[src/rtl/axi_segment_decoder.sv]
// axi_segment_decoder: registered base/mask address decoder for one bus segment.
// The granted master's address is decoded into a one-hot chip select, which is
// held for the whole transfer. An unmapped address, or more than one grant bit
// set, is routed to a built-in default-slave error responder instead.
// Optional feature macro: SEG_DECODE_ERR_CAPTURE_EN adds the ERR_ADDR capture port.

// One region comparator; one instance is built per slave.
module seg_region_match #(
  parameter logic [31:0] BASE = 32'h0,
  parameter logic [31:0] MASK = 32'h0
) (
  input  logic [31:0] addr,
  output logic        hit
);
  assign hit = ((addr & MASK) == (BASE & MASK));
endmodule

module axi_segment_decoder #(
  parameter int                     MASTERS   = 2,
  parameter int                     SLAVES    = 3,
  parameter logic [SLAVES*32-1:0]   BASE      = {32'h7000_0000, 32'h6060_0000, 32'h6000_0000},
  parameter logic [SLAVES*32-1:0]   MASK      = {3{32'hFFFF_0000}},
  parameter int                     ERR_CNT_W = 8
) (
  input  logic                 ACLK,
  input  logic                 ARESETn,
  input  logic [MASTERS-1:0]   BUS_GRANTS,
  input  logic [31:0]          ADDR [MASTERS],
  input  logic                 ADDR_VALID,
  input  logic                 XFER_DONE,
  output logic [SLAVES-1:0]    CHIP_SELECTS,
  output logic                 SELECT_ERROR,
  output logic                 ERR_VALID,
  input  logic                 ERR_READY,
  output logic                 BUSY,
  output logic [ERR_CNT_W-1:0] ERR_COUNT
`ifdef SEG_DECODE_ERR_CAPTURE_EN
  ,
  output logic [31:0]          ERR_ADDR
`endif
);

  typedef enum logic [1:0] {IDLE, SEL, ERR} state_t;

  state_t              state_q, state_d;
  logic [31:0]         addr_mux;
  logic [SLAVES-1:0]   match;
  logic [SLAVES-1:0]   sel_oh;
  logic                any_hit;
  logic                multi_grant;
  logic                accept;
  logic                is_err;
  logic [SLAVES-1:0]   cs_q;
  logic                err_q;
  logic [ERR_CNT_W-1:0] cnt_q;

  // Address mux: OR of grant-gated addresses, so a zero grant yields 0.
  always_comb begin
    addr_mux = 32'h0;
    for (int m = 0; m < MASTERS; m++)
      if (BUS_GRANTS[m]) addr_mux = addr_mux | ADDR[m];
  end

  genvar gi;
  generate
    for (gi = 0; gi < SLAVES; gi++) begin : g_region
      seg_region_match #(
        .BASE (BASE[32*gi +: 32]),
        .MASK (MASK[32*gi +: 32])
      ) u_match (
        .addr (addr_mux),
        .hit  (match[gi])
      );
    end
  endgenerate

  // Overlapping regions resolve to the lowest index.
  always_comb begin
    sel_oh  = '0;
    any_hit = 1'b0;
    for (int i = 0; i < SLAVES; i++)
      if (match[i] && !any_hit) begin
        sel_oh[i] = 1'b1;
        any_hit   = 1'b1;
      end
  end

  assign multi_grant = (BUS_GRANTS & (BUS_GRANTS - 1'b1)) != '0;
  assign accept      = (state_q == IDLE) && ADDR_VALID && (BUS_GRANTS != '0);
  assign is_err      = multi_grant || !any_hit;

  // State register.
  always_ff @(posedge ACLK or negedge ARESETn) begin
    if (!ARESETn) state_q <= IDLE;
    else          state_q <= state_d;
  end

  // Next-state: selection stays locked in SEL until XFER_DONE.
  always_comb begin
    state_d = state_q;
    case (state_q)
      IDLE:    if (accept) state_d = is_err ? ERR : SEL;
      SEL:     if (XFER_DONE) state_d = IDLE;
      ERR:     if (ERR_READY) state_d = IDLE;
      default: state_d = IDLE;
    endcase
  end

  // Registered chip select and error-response flag.
  always_ff @(posedge ACLK or negedge ARESETn) begin
    if (!ARESETn) begin
      cs_q  <= '0;
      err_q <= 1'b0;
    end else begin
      case (state_q)
        IDLE: if (accept) begin
          cs_q  <= is_err ? '0 : sel_oh;
          err_q <= is_err;
        end
        SEL:  if (XFER_DONE) cs_q <= '0;
        ERR:  if (ERR_READY) err_q <= 1'b0;
        default: begin
          cs_q  <= '0;
          err_q <= 1'b0;
        end
      endcase
    end
  end

  // Saturating decode-error counter.
  always_ff @(posedge ACLK or negedge ARESETn) begin
    if (!ARESETn)                                cnt_q <= '0;
    else if (accept && is_err && (cnt_q != '1))  cnt_q <= cnt_q + 1'b1;
  end

`ifdef SEG_DECODE_ERR_CAPTURE_EN
  logic [31:0] err_addr_q;

  // Capture the offending address on each entry into ERR.
  always_ff @(posedge ACLK or negedge ARESETn) begin
    if (!ARESETn)              err_addr_q <= 32'h0;
    else if (accept && is_err) err_addr_q <= addr_mux;
  end

  assign ERR_ADDR = err_addr_q;
`endif

  assign CHIP_SELECTS = cs_q;
  assign SELECT_ERROR = err_q;
  assign ERR_VALID    = err_q;
  assign BUSY         = (state_q != IDLE);
  assign ERR_COUNT    = cnt_q;

endmodule

[config.mk]
export PLATFORM = ihp-sg13g2
export DESIGN_NAME = axi_segment_decoder
export DESIGN_NICKNAME = d
export VERILOG_FILES = /design/src/rtl/axi_segment_decoder.sv
export SDC_FILE = /design/constraint.sdc
export NUM_CORES = 1
export LEC_CHECK = 0
export BUFFER_PORTS_ARGS = -buffer_cell sg13g2_buf_2
export CAP_MARGIN = 20
export CORE_UTILIZATION = 30
export CTS_BUF_LIST = sg13g2_buf_16
export CTS_CLUSTER_DIAMETER = 60
export CTS_CLUSTER_SIZE = 8
export DETAILED_ROUTE_END_ITERATION = 12
export GPL_TIMING_DRIVEN = 0
export HOLD_SLACK_MARGIN = 0.08
export MAX_ROUTING_LAYER = Metal4
export PLACE_DENSITY = 0.66
export SETUP_SLACK_MARGIN = 0.15
export SYNTH_ARGS = -nofsm -noshare
export SYNTH_HDL_FRONTEND = slang
export SYNTH_SLANG_ARGS = --single-unit
[constraint.sdc]
create_clock -name ACLK -period 1.07 [get_ports ACLK]
set_clock_uncertainty 0.05 [all_clocks]
set_input_delay 0.107 -clock ACLK [delete_from_list [all_inputs] [get_ports ACLK]]
set_output_delay 0.107 -clock ACLK [all_outputs]
set_load 0.02 [all_outputs]
[ihp-sg13g2_excerpts/config.mk]
# Some lines of ihp-sg13g2/config.mk
# The design's config.mk overrides what is set with ?=.
export DONT_USE_CELLS += \
sg13g2_lgcp_1 \
sg13g2_sighold \
sg13g2_slgcp_1 \
sg13g2_dfrbp_2
export IO_PLACER_V ?= Metal2
export IO_PLACER_H ?= Metal3
export MIN_ROUTING_LAYER    ?= Metal2
export MAX_ROUTING_LAYER    ?= Metal5
[ihp-sg13g2_excerpts/tech.lef]
# Some lines of ihp-sg13g2/lef/sg13g2_tech.lef
LAYER Metal2
  TYPE ROUTING ;
  DIRECTION VERTICAL ;
  PITCH 0.48 ;
  WIDTH 0.20 ;
END Metal2
LAYER Metal3
  TYPE ROUTING ;
  DIRECTION HORIZONTAL ;
  PITCH 0.42 ;
  WIDTH 0.20 ;
END Metal3
LAYER Metal4
  TYPE ROUTING ;
  DIRECTION VERTICAL ;
  PITCH 0.48 ;
  WIDTH 0.20 ;
END Metal4
LAYER Metal5
  TYPE ROUTING ;
  DIRECTION HORIZONTAL ;
  PITCH 0.42 ;
  WIDTH 0.20 ;
END Metal5
# Some lines of ihp-sg13g2/lef/sg13g2_stdcell.lef
SITE CoreSite
  CLASS CORE ;
  SIZE 0.48 BY 3.78 ;
END CoreSite
[ihp-sg13g2_excerpts/setRC.tcl]
# Some lines of ihp-sg13g2/setRC.tcl
# kohm/um and pF/um, for estimates until the routed wires are extracted.
set_layer_rc -layer Metal2 -resistance 2.53519E-03 -capacitance 1.69121E-04
set_layer_rc -layer Metal3 -resistance 1.54329E-03 -capacitance 1.82832E-04
set_layer_rc -layer Metal4 -resistance 6.31424E-04 -capacitance 1.66454E-04
set_layer_rc -layer Metal5 -resistance 6.84051E-04 -capacitance 8.57431E-05
set_wire_rc -signal -resistance 2.07259E-03 -capacitance 1.73072E-04
set_wire_rc -clock -resistance 2.48603E-03 -capacitance 1.44812E-04
[ihp-sg13g2_excerpts/cells.lib]
/* Excerpt of the cell library that the flow read, with its values unchanged. Cells: for some kinds
   of gate, the type with the most total area after synthesis of run 1. Some cells of the worst
   setup path after layout of run 1 are included. Some of that path's arcs have their delay table,
   with only the index points near the path's slews and loads. Of an arc's conditions, only those
   that set its delay on the path are kept. Everything else is left out. */
/* ihp-sg13g2/lib/sg13g2_stdcell_typ_1p20V_25C.lib */
library (sg13g2_stdcell_typ_1p20V_25C) {
  delay_model : table_lookup;
  capacitive_load_unit (1,pf);
  leakage_power_unit : "1pW";
  time_unit : "1ns";
  voltage_unit : "1V";
  nom_temperature : 25;
  nom_voltage : 1.2;
  operating_conditions (sg13g2_stdcell_typ_1p20V_25C) {
    process : 1;
    temperature : 25;
    voltage : 1.2;
  }
  lu_table_template (TIMING_DELAY_7x7ds1) {
    variable_1 : input_net_transition;
    variable_2 : total_output_net_capacitance;
  }
  cell (sg13g2_a22oi_1) {
    area : 10.8486;
    pin (Y) {
      direction : "output";
      function : "!((A1*A2)+(B1*B2))";
      timing () {
        related_pin : "A1";
        timing_sense : negative_unate;
        timing_type : combinational;
        when : "(A2 * B1)";
        cell_rise (TIMING_DELAY_7x7ds1) {
          index_1 ("0.0186, 0.0966");
          index_2 ("0.001, 0.0234");
          values ( \
            "0.0540753, 0.18555", \
            "0.082028, 0.218856" \
          );
        }
      }
    }
    pin (A1) {
      direction : "input";
      capacitance : 0.00310361;
      rise_capacitance : 0.00308057;
      fall_capacitance : 0.00312665;
    }
    pin (A2) {
      direction : "input";
      capacitance : 0.00309569;
      rise_capacitance : 0.00314706;
      fall_capacitance : 0.00304433;
    }
    pin (B1) {
      direction : "input";
      capacitance : 0.00303787;
      rise_capacitance : 0.00317505;
      fall_capacitance : 0.0029007;
    }
    pin (B2) {
      direction : "input";
      capacitance : 0.00301539;
      rise_capacitance : 0.00307879;
      fall_capacitance : 0.002952;
    }
  }
  cell (sg13g2_and3_1) {
    area : 12.7008;
    pin (X) {
      direction : "output";
      function : "(A*B*C)";
      timing () {
        related_pin : "A";
        timing_sense : positive_unate;
        timing_type : combinational;
        cell_fall (TIMING_DELAY_7x7ds1) {
          index_1 ("0.0186, 0.0966");
          index_2 ("0.001, 0.0234");
          values ( \
            "0.0603311, 0.11736", \
            "0.0950463, 0.153547" \
          );
        }
      }
    }
    pin (A) {
      direction : "input";
      capacitance : 0.00253572;
      rise_capacitance : 0.0025286;
      fall_capacitance : 0.00254283;
    }
    pin (B) {
      direction : "input";
      capacitance : 0.00251441;
      rise_capacitance : 0.00255653;
      fall_capacitance : 0.00247229;
    }
    pin (C) {
      direction : "input";
      capacitance : 0.00252248;
      rise_capacitance : 0.00257661;
      fall_capacitance : 0.00246835;
    }
  }
  cell (sg13g2_buf_8) {
    area : 23.5872;
    pin (X) {
      direction : "output";
      function : "A";
      timing () {
        related_pin : "A";
        timing_sense : positive_unate;
        timing_type : combinational;
        cell_fall (TIMING_DELAY_7x7ds1) {
          index_1 ("0.0186, 0.0966");
          index_2 ("0.001, 0.1872");
          values ( \
            "0.0630408, 0.128584", \
            "0.100198, 0.166951" \
          );
        }
      }
    }
    pin (A) {
      direction : "input";
      capacitance : 0.00856578;
      rise_capacitance : 0.00870885;
      fall_capacitance : 0.00842272;
    }
  }
  cell (sg13g2_dfrbpq_1) {
    area : 48.9888;
    cell_leakage_power : 510.516;
    pin (Q) {
      direction : "output";
      function : "IQ";
    }
    pin (CLK) {
      direction : "input";
      capacitance : 0.00276968;
      rise_capacitance : 0.00296935;
      fall_capacitance : 0.00253673;
    }
    pin (D) {
      direction : "input";
      capacitance : 0.00141962;
      rise_capacitance : 0.00140953;
      fall_capacitance : 0.00142972;
    }
    pin (RESET_B) {
      direction : "input";
      capacitance : 0.00508666;
      rise_capacitance : 0.00509659;
      fall_capacitance : 0.00507838;
    }
    ff (IQ,IQN) {
      clear : "RESET_B'";
      clocked_on : "CLK";
      next_state : "D";
    }
  }
  cell (sg13g2_nand2_1) {
    area : 7.2576;
    cell_leakage_power : 81.2456;
    pin (Y) {
      direction : "output";
      function : "!(A*B)";
    }
    pin (A) {
      direction : "input";
      capacitance : 0.00288593;
      rise_capacitance : 0.00292764;
      fall_capacitance : 0.00284422;
    }
    pin (B) {
      direction : "input";
      capacitance : 0.00297812;
      rise_capacitance : 0.00309603;
      fall_capacitance : 0.0028602;
    }
  }
  cell (sg13g2_nor4_1) {
    area : 10.8864;
    cell_leakage_power : 99.7618;
    pin (Y) {
      direction : "output";
      function : "!(A+B+C+D)";
    }
    pin (A) {
      direction : "input";
      capacitance : 0.00298675;
      rise_capacitance : 0.0029524;
      fall_capacitance : 0.00302109;
    }
    pin (B) {
      direction : "input";
      capacitance : 0.003003;
      rise_capacitance : 0.00299387;
      fall_capacitance : 0.00301212;
    }
    pin (C) {
      direction : "input";
      capacitance : 0.00297233;
      rise_capacitance : 0.00298617;
      fall_capacitance : 0.00295848;
    }
    pin (D) {
      direction : "input";
      capacitance : 0.00283259;
      rise_capacitance : 0.00292446;
      fall_capacitance : 0.00274073;
    }
  }
  cell (sg13g2_nor4_2) {
    area : 21.7728;
    pin (Y) {
      direction : "output";
      function : "!(A+B+C+D)";
      timing () {
        related_pin : "D";
        timing_sense : negative_unate;
        timing_type : combinational;
        cell_rise (TIMING_DELAY_7x7ds1) {
          index_1 ("0.0186, 0.0966");
          index_2 ("0.001, 0.0468");
          values ( \
            "0.0622659, 0.339914", \
            "0.0865372, 0.365531" \
          );
        }
      }
    }
    pin (A) {
      direction : "input";
      capacitance : 0.00575888;
      rise_capacitance : 0.00569235;
      fall_capacitance : 0.0058254;
    }
    pin (B) {
      direction : "input";
      capacitance : 0.00571716;
      rise_capacitance : 0.00569981;
      fall_capacitance : 0.0057345;
    }
    pin (C) {
      direction : "input";
      capacitance : 0.00567206;
      rise_capacitance : 0.00570015;
      fall_capacitance : 0.00564397;
    }
    pin (D) {
      direction : "input";
      capacitance : 0.00553397;
      rise_capacitance : 0.00571868;
      fall_capacitance : 0.00534926;
    }
  }
  cell (sg13g2_o21ai_1) {
    area : 9.072;
    cell_leakage_power : 126.64;
    pin (Y) {
      direction : "output";
      function : "!((A1+A2)*B1)";
    }
    pin (A1) {
      direction : "input";
      capacitance : 0.00337155;
      rise_capacitance : 0.00346418;
      fall_capacitance : 0.00327892;
    }
    pin (A2) {
      direction : "input";
      capacitance : 0.0033406;
      rise_capacitance : 0.00352754;
      fall_capacitance : 0.00315366;
    }
    pin (B1) {
      direction : "input";
      capacitance : 0.00320963;
      rise_capacitance : 0.00329962;
      fall_capacitance : 0.00311964;
    }
  }
  cell (sg13g2_or4_1) {
    area : 14.5152;
    pin (X) {
      direction : "output";
      function : "(A+B+C+D)";
      timing () {
        related_pin : "D";
        timing_sense : positive_unate;
        timing_type : combinational;
        cell_rise (TIMING_DELAY_7x7ds1) {
          index_1 ("0.0966, 0.174, 0.3294");
          index_2 ("0.001, 0.0234");
          values ( \
            "0.0945454, 0.161884", \
            "0.11793, 0.186683", \
            "0.150864, 0.222901" \
          );
        }
      }
    }
    pin (A) {
      direction : "input";
      capacitance : 0.00258785;
      rise_capacitance : 0.00260102;
      fall_capacitance : 0.00257468;
    }
    pin (B) {
      direction : "input";
      capacitance : 0.00249715;
      rise_capacitance : 0.00253225;
      fall_capacitance : 0.00246206;
    }
    pin (C) {
      direction : "input";
      capacitance : 0.00246439;
      rise_capacitance : 0.00251537;
      fall_capacitance : 0.00241342;
    }
    pin (D) {
      direction : "input";
      capacitance : 0.00238229;
      rise_capacitance : 0.00248657;
      fall_capacitance : 0.00227801;
    }
  }
  cell (sg13g2_xor2_1) {
    area : 14.5152;
    pin (X) {
      direction : "output";
      function : "(A^B)";
      timing () {
        related_pin : "B";
        timing_sense : positive_unate;
        timing_type : combinational;
        when : "!A";
        cell_rise (TIMING_DELAY_7x7ds1) {
          index_1 ("0.0966, 0.174");
          index_2 ("0.001, 0.0234, 0.039");
          values ( \
            "0.106176, 0.236836, 0.326459", \
            "0.127468, 0.258204, 0.347816" \
          );
        }
      }
    }
    pin (A) {
      direction : "input";
      capacitance : 0.00574527;
      rise_capacitance : 0.00581365;
      fall_capacitance : 0.00567688;
    }
    pin (B) {
      direction : "input";
      capacitance : 0.00513561;
      rise_capacitance : 0.00521677;
      fall_capacitance : 0.00505445;
    }
  }
}
== Cells and area after synthesis of run 1, for the excerpt's cell types ==
Instances and area
  dfrbpq_1: count 14, area 685.8 um^2
  nand2_1: count 13, area 94.3 um^2
  o21ai_1: count 9, area 81.6 um^2
  nor4_1: count 6, area 65.3 um^2
  buf_8: count 2, area 47.2 um^2
  a22oi_1: count 4, area 43.4 um^2
  xor2_1: count 2, area 29.0 um^2
  and3_1: count 2, area 25.4 um^2
  nor4_2: count 1, area 21.8 um^2
  or4_1: count 1, area 14.5 um^2
  other types (15): count 42, area 388.3 um^2
  all cells: count 96, area 1496.7 um^2

== Slew, load and delay along the final worst setup path of run 1 ==
Extracted parasitics: loads include the wires, and delays are computed at the effective capacitance, not at the whole load.
Start of the path
  path kind: input to register
  input arrival: 0.1070 ns
Arcs
  buf_16: arc A -> X, transitions fall -> fall, wire delay to the input 0.0003 ns, input slew 0.0006 ns, output load 0.0232 pF, arc delay 0.0584 ns, output arrival 0.1657 ns
  buf_16: arc A -> X, transitions fall -> fall, wire delay to the input 0.0004 ns, input slew 0.0196 ns, output load 0.0295 pF, arc delay 0.0686 ns, output arrival 0.2347 ns
  buf_16: arc A -> X, transitions fall -> fall, wire delay to the input 0.0005 ns, input slew 0.0214 ns, output load 0.0294 pF, arc delay 0.0694 ns, output arrival 0.3046 ns
  a22oi_1: arc A1 -> Y, transitions fall -> rise, wire delay to the input 0.0004 ns, input slew 0.0214 ns, output load 0.0100 pF, arc delay 0.1080 ns, output arrival 0.4130 ns
  or4_1: arc D -> X, transitions rise -> rise, wire delay to the input 0.0001 ns, input slew 0.1183 ns, output load 0.0146 pF, arc delay 0.1420 ns, output arrival 0.5551 ns
  nand2_2: arc A -> Y, transitions rise -> fall, wire delay to the input 0.0002 ns, input slew 0.0707 ns, output load 0.0039 pF, arc delay 0.0490 ns, output arrival 0.6043 ns
  and3_1: arc A -> X, transitions fall -> fall, wire delay to the input 0.0000 ns, input slew 0.0338 ns, output load 0.0092 pF, arc delay 0.0881 ns, output arrival 0.6924 ns
  buf_8: arc A -> X, transitions fall -> fall, wire delay to the input 0.0001 ns, input slew 0.0398 ns, output load 0.0102 pF, arc delay 0.0764 ns, output arrival 0.7689 ns
  buf_2: arc A -> X, transitions fall -> fall, wire delay to the input 0.0001 ns, input slew 0.0202 ns, output load 0.0184 pF, arc delay 0.0851 ns, output arrival 0.8541 ns
  buf_16: arc A -> X, transitions fall -> fall, wire delay to the input 0.0002 ns, input slew 0.0400 ns, output load 0.0221 pF, arc delay 0.0770 ns, output arrival 0.9313 ns
  nor4_2: arc D -> Y, transitions fall -> rise, wire delay to the input 0.0002 ns, input slew 0.0208 ns, output load 0.0066 pF, arc delay 0.0966 ns, output arrival 1.0282 ns
  xor2_1: arc B -> X, transitions rise -> rise, wire delay to the input 0.0001 ns, input slew 0.1177 ns, output load 0.0042 pF, arc delay 0.1309 ns, output arrival 1.1592 ns
At the end point
  arrival time: 1.1592 ns
  data required time: 1.0157 ns
  path slack: -0.1435 ns

==> results of run 1 <==
==> final cells by class <==
cell class	instances	area (sq um)	area share [%]
Clock buffer	3	136	5.43
Clock inverter	1	5.44	0.217
Inverter	3	16.3	0.652
Buffer	3	76.2	3.04
Timing Repair Buffer	78	780	31.2
Sequential cell	14	693	27.7
Multi-Input combinational cell	76	797	31.8
==> cells in the mapped netlist (all sizes together) <==
cell type	n
inv	3
nor2	6
or2	2
or4	1
buf	3
o21ai	9
nor4	7
and3	2
nand4	2
nand2	13
xor2	2
xnor2	1
a221oi	1
dfrbpq	14
a21oi	5
nor3	2
nand2b	4
nand3	3
mux2	1
nor2b	3
and2	6
a22oi	4
a21o	2
==> layer usage <==
metal   track usage [%]  vias up  share of wire (%)
Metal1                -      521                  -
Metal2             13.5      410                 54
Metal3             8.38       14                 44
Metal4                0        0                2.4
Metal5                -        -                  0
==> cells by family after synthesis <==
kind of cell	Yosys count	synth area share, %
muxes	1	1.21
buffers and inverters	6	4.73
AOI/OAI and AO/OA	21	14.1
xor gates and xnor gates	3	2.91
DFF	14	45.8
and+or+nand+nor	51	31.3
==> metrics by stage <==
| step | cells | TNS, ns | cell area (sq um) | hold WS, ns |
|---|---|---|---|---|
| 2_1_floorplan | 96 | -0.263 | 1530 | 0.154 |
| 3_3_place_gp | 148 | -2.60 | 2000 | 0.219 |
| 3_5_place_dp | 151 | -5.22 | 2020 | 0.232 |
| 4_1_cts | 165 | -0.897 | 2350 | 0.138 |
| 5_1_grt | 178 | -2.52 | 2500 | 0.165 |
| 6_report | 178 | -1.45 | 2500 | 0.143 |
==> power by group through the flow <==
stage	combinational (mW)	sequential (mW)	clock [mW]
after global placement	0.387	0.954	0
after floorplan	0.151	1.01	0
after detailed placement	0.397	0.960	0
final	0.487	0.957	0.557
after CTS	0.434	0.954	0.570
after global routing	0.529	0.970	0.597
==> registers in the layout (all words and copies together) (netlist names) <==
name,count
CHIP_SELECTS,3
ERR_COUNT,8
ERR_VALID,1
state_q,2
==> worst reg2reg max path, stage by stage, from the launching register on <==
cell	delay, ns
dfrbpq_2	0.20
nand2_2	0.10
buf_1	0.10
buf_1	0.07
buf_1	0.06
buf_1	0.06
buf_1	0.06
buf_1	0.07
nor3_2	0.09
xnor2_1	0.11
==> worst min-delay path by stage <==
stage,from,to,slack (ns),depth (start not counted)
detailed placement,ERR_COUNT[3],ERR_COUNT[3],0.23,1
global route,XFER_DONE,state_q[0],0.17,4
finish,XFER_DONE,state_q[0],0.14,4
floorplan,ARESETn,CHIP_SELECTS[0],0.15,0
CTS,XFER_DONE,state_q[0],0.14,4
global placement,ERR_COUNT[3],ERR_COUNT[3],0.22,1
==> what timing repair did <==
item | in CTS | in global routing
pin swaps | 8 | 12
endpoints found under the hold margin | 0 | 0
resized for setup | 10 | 8
endpoints found under the setup margin | 14 | 14
setup buffers | 10 | 13
==> implementation parameters, run 1 <==
Parameter                              Value

Critical path
  Nature of the critical path endpoint    flip-flop
  Critical Path Most Common Cell    buf_16
  Maximum fanout encountered on the critical timing path    7
  Cells traversed along the worst timing path    buf_16 -> buf_16 -> buf_16 -> a22oi_1 -> or4_1 -> nand2_2 -> and3_1 -> buf_8 -> buf_2 -> buf_16 -> nor4_2 -> xor2_1
  Critical Path End    ERR_COUNT[3]
  Required @ worst endpoint    1.02 ns
  Slowest-stage cell, CP    or4_1
  Crit Reg-Reg Endpoint    ERR_COUNT[2]
  Number of buffer and inverter stages on the critical path    6
  Register-to-register path setup slack    -0.04 ns
  Crit start category    input pin
  Number of cells on the worst reg-to-reg path    9
  Worst Setup SP    BUS_GRANTS[0]
  Category of the critical setup timing path    input pin to flip-flop
  Maximum cell stage delay along the critical path    0.14 ns
  Worst path depth    12
  Arrival time at the worst endpoint    1.16 ns
  Reg-to-reg critical path startpoint    ERR_COUNT[0]
  Kind of cell adding the most delay to the critical path    buffers and inverters

Die
  Initial core utilization    31.4%
  Std-Cell Core Area    0.00477 sq mm
  Std cell rows    18
  Tapcell Cnt    0
  Floorplan die area    0.0112 sq mm
  Boundary Pins    85
  Chip Height    106 um
  Die Width    106 um

Timing
  Number of hold-slack violations in the final timing report    0
  Unrepaired setup endpoints after global routing    true
  Period utilization    113%
  Worst-margin pin slew    0.241 ns
  Min cycle time layout    1.21 ns
  Setup violations, final    14
  Slew margin rel.    90.4%
  Post-route worst setup slack    -0.143 ns
  Fin. max-slew vios    0
  Number of max-fanout violations in the final report    0
  Upper clock frequency limit    824 MHz

Hold path
  Path category of the worst min-delay check    input pin to flip-flop

Clock tree
  Clock slew at the register clock pins of the worst setup and hold paths    0.02 ns
  CTS Buffer Depth    2
  CTS tree    built
  Clock root buffer master    buf_16
  Number of clock sinks seen by CTS    14
  Number of H-tree levels    1
  Count of hold buffers inserted by post-cts repair    0
  Clock network latency to the later pin of the worst-skew pair    0.12 ns
  Inserted Clock Buffers    3

Layout
  Signed area change from the synthesized netlist to the final layout    67.3%
  Most common cell after layout, fill and taps aside    buf_2
  Final core utilization    52.5%
  Highest-count cells in the layout ignoring fill and taps    buf_2 (55), buf_1 (21), nand2_1 (11)
  Share of post-route cells with drive strength above 1    43.3%
  # nets final    250
  Number of fillers in the final layout    279
  ANT cells    0

Logic synthesis
  Per-instance average area after synthesis    15.6 sq um
  Number of library cell types mapped by synthesis    25
  Number of synthesis warnings    1
  Cell Area, Synth    0.00150 sq mm
  Cell types with the largest area share after synthesis    dfrbpq_1 (46%), nand2_1 (6.3%), o21ai_1 (5.5%), nor4_1 (4.4%), and2_1 (3.6%)
  Number of standard cells after synthesis    96
  Yosys top cell by area    dfrbpq_1
  Sequential element share of the synthesized area    45.8%
  Post-synth top area share    45.8%
  Flops & latches, synth    14
  Net Count, Synth    167

Place
  DP Wirelength    3260 um
  Number of I/O port buffers    52
  Setup slack after placement    -0.477 ns
  Placer's final routability congestion estimate    0.737

Power
  Internal Dissipation    1.53 mW
  Part of the total power dissipated in combinational logic    24.3%
  LEAKAGE    162 nW
  Total power draw    2.00 mW
  Power per standard cell area    799 mW/mm^2
  IR Drop Worst-Case VDD    2.87 mV
  Switching portion of total power    23.5%
  Net switching power of the design    0.469 mW
  Relative contribution of sequential cells to total power    47.8%
  Clock group share of total power    27.8%

Route
  Post-route DRC    0
  Detailed-routed wire length on Metal3    1870 um
  Drt pass-1 iters    4
  Post-detailed-route via-to-cell ratio    5.31
  WL Metal2    2300 um
  Total vias in the final route    945
  DR iter-0 viols    29
  Remaining number of nets flagged by the antenna check after routing    0
  Post-detailed-routing wire length    4270 um
  Avg WL per Cell    24.0 um
  Metal4 routed wirelength    103 um

GRT
  Global Route Usage Sum    7.39%
  Via count of the first global-routing pass    971
  Maximum number of pins on one net before global-route repair    9
  Number of antenna violations at the first check in global routing    0
  Global route total overflow    0
  Wire length of the first global-routing pass    6260 um

Job
  Max Cap Violations    0

Status
  Violated checks    setup timing
  Outcome    complete, but fails checks
No activity file was read; power rests on OpenSTA's default activity.
==> run 2, diff against run 1 <==
RECOVER_POWER = 100   (was not set)
==> run 2 against run 1 <==
The flow still finishes with violations (setup timing). Non-clock buffer count stayed put. Clock power is essentially flat. Clock-buffer cell count unchanged. Final area decreased by 1.0%. Combinational power is 5.3% lower. Utilization fell by 0.53 points. First-iteration DRC count up 66%. Critical path type unchanged. Critical endpoint unchanged.
==> implementation parameters, run 2 (synthesized netlist as in run 1, its figures left out) <==
Parameter                              Value

Critical path
  Nature of the critical path endpoint    flip-flop
  Reg-to-reg critical path startpoint    ERR_COUNT[0]
  Maximum fanout encountered on the critical timing path    7 (unchanged)
  Category of the critical setup timing path    input pin to flip-flop
  Maximum cell stage delay along the critical path    0.14 ns (about the same)
  Slowest-stage cell, CP    or4_1
  Required @ worst endpoint    1.02 ns (about the same)
  Critical Path Most Common Cell    buf_16
  Cells traversed along the worst timing path    buf_16 -> buf_16 -> buf_16 -> a22oi_1 -> or4_1 -> nand2_2 -> and3_1 -> buf_8 -> buf_2 -> buf_16 -> nor4_2 -> xor2_1
  Arrival time at the worst endpoint    1.16 ns (about the same)
  Crit start category    input pin
  Worst Setup SP    BUS_GRANTS[0]

Place
  Setup slack after placement    -0.477 ns (unchanged)
  DP Wirelength    3260 um (unchanged)
  Post-Place Cells    151 (unchanged)
  Dpl cell area    0.00202 sq mm (unchanged)
  Number of I/O port buffers    52 (unchanged)
  Placer's final routability congestion estimate    0.737 (unchanged)

Layout
  Signed area change from the synthesized netlist to the final layout    65.6%
  # nets final    250 (unchanged)
  Final design area excluding fillers    0.00248 sq mm (-1.0%)
  Final core utilization    52.0% (-0.53 points)
  Max reg flops    8 (unchanged)
  Number of fillers in the final layout    285 (+2.2%)
  ANT cells    0 (unchanged)
  Most common cell after layout, fill and taps aside    buf_2
  Highest-count cells in the layout ignoring fill and taps    buf_2 (41), buf_1 (35), nand2_1 (11)
  Number of standard cells in the final layout excluding fillers    178 (unchanged)
  Share of post-route cells with drive strength above 1    35.4% (-7.9 points)

Job
  Max Cap Violations    0 (unchanged)

Clock tree
  Number of clock sinks seen by CTS    14 (unchanged)
  Inserted Clock Buffers    3 (unchanged)
  Clock network latency to the later pin of the worst-skew pair    0.12 ns (about the same)
  Clock slew at the register clock pins of the worst setup and hold paths    0.02 ns (about the same)
  Clock root buffer master    buf_16
  Number of H-tree levels    1 (unchanged)
  CTS Buffer Depth    2 (unchanged)
  Count of hold buffers inserted by post-cts repair    0 (unchanged)
  CTS tree    built

Hold path
  Path category of the worst min-delay check    input pin to flip-flop
  Hold wc startpoint    XFER_DONE

Die
  Tapcell Cnt    0 (unchanged)
  Floorplan die area    0.0112 sq mm (unchanged)
  Boundary Pins    85 (unchanged)
  Std-Cell Core Area    0.00477 sq mm (unchanged)
  Std cell rows    18 (unchanged)
  Chip Height    106 um (unchanged)
  Die Width    106 um (unchanged)
  Initial core utilization    31.4% (unchanged)

GRT
  Global Route Usage Sum    7.39% (unchanged)
  Wire length of the first global-routing pass    6260 um (unchanged)
  Maximum number of pins on one net before global-route repair    9 (unchanged)
  Global route total overflow    0 (unchanged)
  Via count of the first global-routing pass    971 (unchanged)
  Number of antenna violations at the first check in global routing    0 (unchanged)

Timing
  Setup violations, final    14 (unchanged)
  Unrepaired setup endpoints after global routing    true
  Slew margin rel.    90.3% (-0.10 points)
  Number of max-fanout violations in the final report    0 (unchanged)
  Period utilization    114% (+0.16 points)
  Worst-margin pin slew    0.244 ns (+0.00251 ns)
  Post-route worst setup slack    -0.145 ns (-0.00168 ns)
  Upper clock frequency limit    823 MHz (-0.14%)
  Fin. max-slew vios    0 (unchanged)
  Min cycle time layout    1.22 ns (+0.00168 ns)
  Number of hold-slack violations in the final timing report    0 (unchanged)

Route
  DR iter-0 viols    48 (+66%)
  Detailed-routed wire length on Metal3    1860 um (-0.37%)
  Post-detailed-routing wire length    4270 um (-0.14%)
  Drt pass-1 iters    4 (unchanged)
  Avg WL per Cell    24.0 um (-0.14%)
  Total vias in the final route    947 (+0.21%)
  Metal4 routed wirelength    86 um (-17%)
  Post-route DRC    0 (unchanged)
  Post-detailed-route via-to-cell ratio    5.32 (+0.21%)
  WL Metal2    2320 um (+0.78%)
  Remaining number of nets flagged by the antenna check after routing    0 (unchanged)

Power
  LEAKAGE    162 nW (about the same)
  IR Drop Worst-Case VDD    2.98 mV (+3.8%)
  Total power draw    1.97 mW (-1.4%)
  Power per standard cell area    796 mW/mm^2 (-0.34%)

Status
  Outcome    complete, but fails checks
  Violated checks    setup timing
==> run 2: changes by cell type in the layout (fill, tap and decap cells not counted) <==
cell   before  now
buf_2      55   41
buf_1      21   35
==> run 2: path summary, 6_finish.rpt <==
check	endpoint	slack, ns	depth (start not counted)
hold / removal	state_q[0]	0.14	4
hold reg to reg	CHIP_SELECTS[0]	0.24	2
setup reg to reg	ERR_COUNT[2]	-0.05	9
min in group asynchronous	CHIP_SELECTS[2]	0.34	2
max in group asynchronous	ERR_COUNT[3]	0.55	2
setup / recovery	ERR_COUNT[3]	-0.15	12
==> run 2: power by group <==
| part | switching, mW | internal (mW) |
|---|---|---|
| combinational | 0.251 | 0.211 |
| sequential | 0.0698 | 0.885 |
| clock | 0.146 | 0.411 |
==> run 2: per-layer routing <==
layer   up-vias  part of all wire (%)  global-route usage, %
Metal5        -                     0                      -
Metal4        0                   2.0                      0
Metal3       16                    44                   8.38
Metal2      411                    54                   13.5
Metal1      520                     -                      -
==> run 2: what timing repair did <==
item,CTS,global route
cloned,0,0
setup buffers,10,13
endpoints found under the setup margin,14,14
pin swaps,8,12
resized for setup,10,8
==> run 2: final cells by class <==
class	instances	area (sq um)	area share (%)
flip-flops and latches	14	693	28.0
plain buffers	3	76.2	3.07
clock buffers	3	136	5.49
inverters	3	16.3	0.659
clock inverters	1	5.44	0.220
repair buffers	78	755	30.5
multi-input cells	76	797	32.1
==> run 2: worst max-delay path, delay by kind of cell <==
family / cells / cell delay [ns]
simple gates: 4 / 0.38
xor+xnor: 1 / 0.13
buf+inv: 6 / 0.45
compound gates: 1 / 0.11
==> run 2: stage by stage <==
step | setup TNS (ns) | hold slack (ns)
finish | -1.48 | 0.142
global route | -2.52 | 0.165
CTS | -0.897 | 0.138
detailed placement | -5.22 | 0.232
global placement | -2.60 | 0.219
floorplan | -0.263 | 0.154
==> run 3, diff against run 2 <==
ABC_AREA = 1   (was not set)
CORE_UTILIZATION = 39   (was 30)
CTS_CLUSTER_DIAMETER = not set   (was 60)
PLACE_DENSITY = 0.77   (was 0.66)
==> run 3 against run 2 <==
The run still ends with setup timing unresolved. First-iteration DRC count rose by 10%. Critical path type unchanged. Setup slack improved by 0.020 ns. Clock-buffer cell count did not move. Combinational power rose by 54%. Via count rose by 20%. Register-to-register slack got worse by 0.05 ns. Largest power group unchanged. Sequential cell count did not move. Non-clock buffer count rose by 3. Sequential power rose by 2.2%.
==> implementation parameters, run 3 <==
Parameter                              Value

Status
  Outcome    complete, but fails checks
  Violated checks    setup timing

Die
  Boundary Pins    85 (unchanged)
  Std cell rows    18 (unchanged)
  Std-Cell Core Area    0.00470 sq mm (-1.4%)
  Chip Height    105 um (-0.86%)
  Die Width    105 um (-0.86%)
  Initial core utilization    40.3% (+8.9 points)
  Tapcell Cnt    0 (unchanged)
  Floorplan die area    0.0110 sq mm (-1.7%)

Layout
  Share of post-route cells with drive strength above 1    41.6% (+6.2 points)
  ANT cells    0 (unchanged)
  Max reg flops    8 (unchanged)
  Highest-count cells in the layout ignoring fill and taps    buf_2 (42), buf_1 (34), nand2_1 (32)
  Final core utilization    63.3% (+11 points)
  # nets final    303 (+21%)
  Number of standard cells in the final layout excluding fillers    231 (+30%)
  Final design area excluding fillers    0.00298 sq mm (+20%)
  Signed area change from the synthesized netlist to the final layout    56.9%
  Most common cell after layout, fill and taps aside    buf_2

Power
  Clock group share of total power    24.9% (-3.3 points)
  Internal Dissipation    1.62 mW (+7.4%)
  Relative contribution of sequential cells to total power    43.5% (-4.9 points)
  IR Drop Worst-Case VDD    5.57 mV (+87%)
  Part of the total power dissipated in combinational logic    31.7% (+8.3 points)
  Switching portion of total power    27.9% (+4.3 points)
  Net switching power of the design    0.626 mW (+34%)
  Power per standard cell area    754 mW/mm^2 (-5.3%)
  LEAKAGE    131 nW (-19%)

Route
  Post-detailed-route via-to-cell ratio    4.92 (-7.6%)
  DR iter-0 viols    53 (+10%)
  Total vias in the final route    1136 (+20%)
  Avg WL per Cell    19.5 um (-19%)
  Drt pass-1 iters    4 (unchanged)
  Post-route DRC    0 (unchanged)
  Post-detailed-routing wire length    4490 um (+5.3%)
  Remaining number of nets flagged by the antenna check after routing    0 (unchanged)

Clock tree
  Number of clock sinks seen by CTS    14 (unchanged)
  Number of H-tree levels    1 (unchanged)
  Inserted Clock Buffers    3 (unchanged)
  Clock network latency to the later pin of the worst-skew pair    0.12 ns (about the same)
  CTS Buffer Depth    2 (unchanged)
  Clock root buffer master    buf_16
  Count of hold buffers inserted by post-cts repair    0 (unchanged)
  Clock slew at the register clock pins of the worst setup and hold paths    0.02 ns (about the same)
  CTS tree    built

Timing
  Setup violations, final    14 (unchanged)
  Hold Worst Slack    0.191 ns (+0.0493 ns)
  Min cycle time layout    1.20 ns (-0.0198 ns)
  Post-route worst setup slack    -0.125 ns (+0.0198 ns)
  Upper clock frequency limit    837 MHz (+1.7%)
  Unrepaired setup endpoints after global routing    true
  Fin. max-slew vios    0 (unchanged)
  Number of hold-slack violations in the final timing report    0 (unchanged)
  Number of max-fanout violations in the final report    0 (unchanged)
  Period utilization    112% (-1.9 points)
  Slew margin rel.    91.3% (+1.0 points)
  Worst-margin pin slew    0.218 ns (-0.0261 ns)

Logic synthesis
  Number of standard cells after synthesis    147 (+53%)
  Per-instance average area after synthesis    12.9 sq um (-17%)
  Post-synth top area share    36.2% (-9.7 points)
  Most common library cells after synthesis    nand2_1 (44), dfrbpq_1 (14), nor2_1 (14)
  Net Count, Synth    218 (+31%)
  Yosys top cell by area    dfrbpq_1
  Number of library cell types mapped by synthesis    22 (-12%)
  Most repeated cell in the gate-level netlist after synthesis    nand2_1
  Flops & latches, synth    14 (unchanged)
  Cell Area, Synth    0.00190 sq mm (+27%)
  Sequential element share of the synthesized area    36.2% (-9.7 points)
  Primary flip-flop cell chosen by synthesis mapping    dfrbpq_1
  Cell types with the largest area share after synthesis    dfrbpq_1 (36%), nand2_1 (17%), nand2_2 (7.5%), nand4_1 (5.7%), nor2_1 (5.4%)
  Number of synthesis warnings    1 (unchanged)

Critical path
  Arrival time at the worst endpoint    1.15 ns (about the same)
  Critical Path Most Common Cell    buf_1
  Number of buffer and inverter stages on the critical path    13 (+7)
  Kind of cell adding the most delay to the critical path    buffers and inverters
  Worst Setup SP    BUS_GRANTS[1]
  Critical Path End    CHIP_SELECTS[2]
  Maximum cell stage delay along the critical path    0.09 ns (-0.05 ns)
  Cells traversed along the worst timing path    buf_16 -> buf_16 -> buf_16 -> nand2_2 -> nand2_2 -> inv_2 -> buf_1 -> buf_1 -> buf_1 -> buf_1 -> buf_1 -> buf_1 -> buf_1 -> buf_1 -> buf_2 -> nor2_2 -> nand4_1 -> nand2_1
  Nature of the critical path endpoint    flip-flop
  Crit start category    input pin
  Worst path depth    18 (+6)
  Category of the critical setup timing path    input pin to flip-flop
  Crit Reg-Reg Endpoint    ERR_COUNT[0]
  Maximum fanout encountered on the critical timing path    8 (+1)
  Required @ worst endpoint    1.02 ns (about the same)
  Number of cells on the worst reg-to-reg path    11 (+2)
  Register-to-register path setup slack    -0.10 ns (-0.05 ns)
  Slowest-stage cell, CP    nand4_1
  Reg-to-reg critical path startpoint    ERR_COUNT[0]

GRT
  Global Route Usage Sum    8.35% (+0.96 points)
  Via count of the first global-routing pass    1270 (+31%)
  Global route total overflow    0 (unchanged)
  Wire length of the first global-routing pass    7420 um (+18%)
  Number of antenna violations at the first check in global routing    0 (unchanged)
  Maximum number of pins on one net before global-route repair    9 (unchanged)

Hold path
  Number of cells traversed by the worst hold path    3 (-1)
  Path category of the worst min-delay check    input pin to flip-flop

Job
  Max Cap Violations    0 (unchanged)

Place
  Dpl cell area    0.00245 sq mm (+21%)
  Placer's final routability congestion estimate    0.709 (-3.7%)
  DP Wirelength    3460 um (+6.2%)
  Post-Place Cells    205 (+36%)
  Number of I/O port buffers    52 (unchanged)
run 3: changes by cell type in the layout (fill, tap and decap cells not counted), moves of 3 or more:
| cell | change |
|---|---|
| nand2_2 | +23 |
| nand2_1 | +21 |
| nand4_1 | +8 |
| nor2_1 | +7 |
| inv_1 | +6 |
| and2_1 | -5 |
| nor2b_2 | +5 |
| a22oi_1 | -4 |
| nand3_1 | +4 |
| nor4_1 | -4 |
| nand2b_1 | -3 |
| nor2_2 | +3 |
| nor4_2 | -3 |
| o21ai_1 | -3 |
run 3: metrics by stage:
step / setup TNS [ns] / power (mW) / setup slack (ns)
after floorplan: -0.316 / 1.34 / -0.0452
after global placement: -2.31 / 1.55 / -0.264
after detailed placement: -6.00 / 1.58 / -0.544
after CTS: -1.31 / 2.23 / -0.122
after global routing: -2.68 / 2.36 / -0.228
final: -1.36 / 2.24 / -0.125
run 3: power by group through the flow:
stage	sequential [mW]	clock (mW)	combinational, mW
final	0.976	0.558	0.710
after detailed placement	0.969	0	0.609
after global routing	0.988	0.587	0.785
after global placement	0.963	0	0.585
after floorplan	0.998	0	0.347
after CTS	0.976	0.566	0.690
run 3: worst register-to-register path, delay by kind of cell (launching register included):
kind            cells  stage delay (ns)
buf+inv             1             0.10
compound gates      1             0.07
flops               1             0.22
simple gates        9             0.60
run 3: cell type report:
| type | count | area [sq um] |
|---|---|---|
| inverter | 11 | 63.5 |
| fill | 258 | 1730 |
| clock inverter | 1 | 5.44 |
| sequential | 14 | 691 |
| clock buffer | 3 | 136 |
| multi-input combinational | 118 | 1130 |
| buffer | 4 | 107 |
| timing repair buffer | 80 | 840 |
run 3: kinds of logic after synthesis:
logic type | Yosys count | share of synthesized area, %
buf+inv | 15 | 7.75
compound gates | 13 | 6.51
xor+xnor | 6 | 4.59
flops | 14 | 36.2
simple gates | 99 | 45.0
run 3: worst min path at each step:
stage	startpoint	endpoint	slack [ns]
after floorplan	ARESETn	CHIP_SELECTS[0]	0.15
after global placement	CHIP_SELECTS[2]	CHIP_SELECTS[2]	0.23
after detailed placement	CHIP_SELECTS[2]	CHIP_SELECTS[2]	0.24
after CTS	ERR_READY	state_q[0]	0.18
after global routing	ERR_READY	state_q[0]	0.20
final	ERR_READY	state_q[0]	0.19
run 3: repair_timing:
action                                  in CTS  in global routing
setup buffers                               21                  1
pin swaps                                    8                  6
endpoints found under the setup margin      15                 15
gates resized for setup                     26                  9
hold endpoints to repair                     0                  0
run 3: per-layer routing:
metal,wire length [um],share of wire [%],track usage [%]
Metal4,27,0.60,0
Metal2,2510,56,15.5
Metal3,1950,43,9.22
Metal5,0,0,-
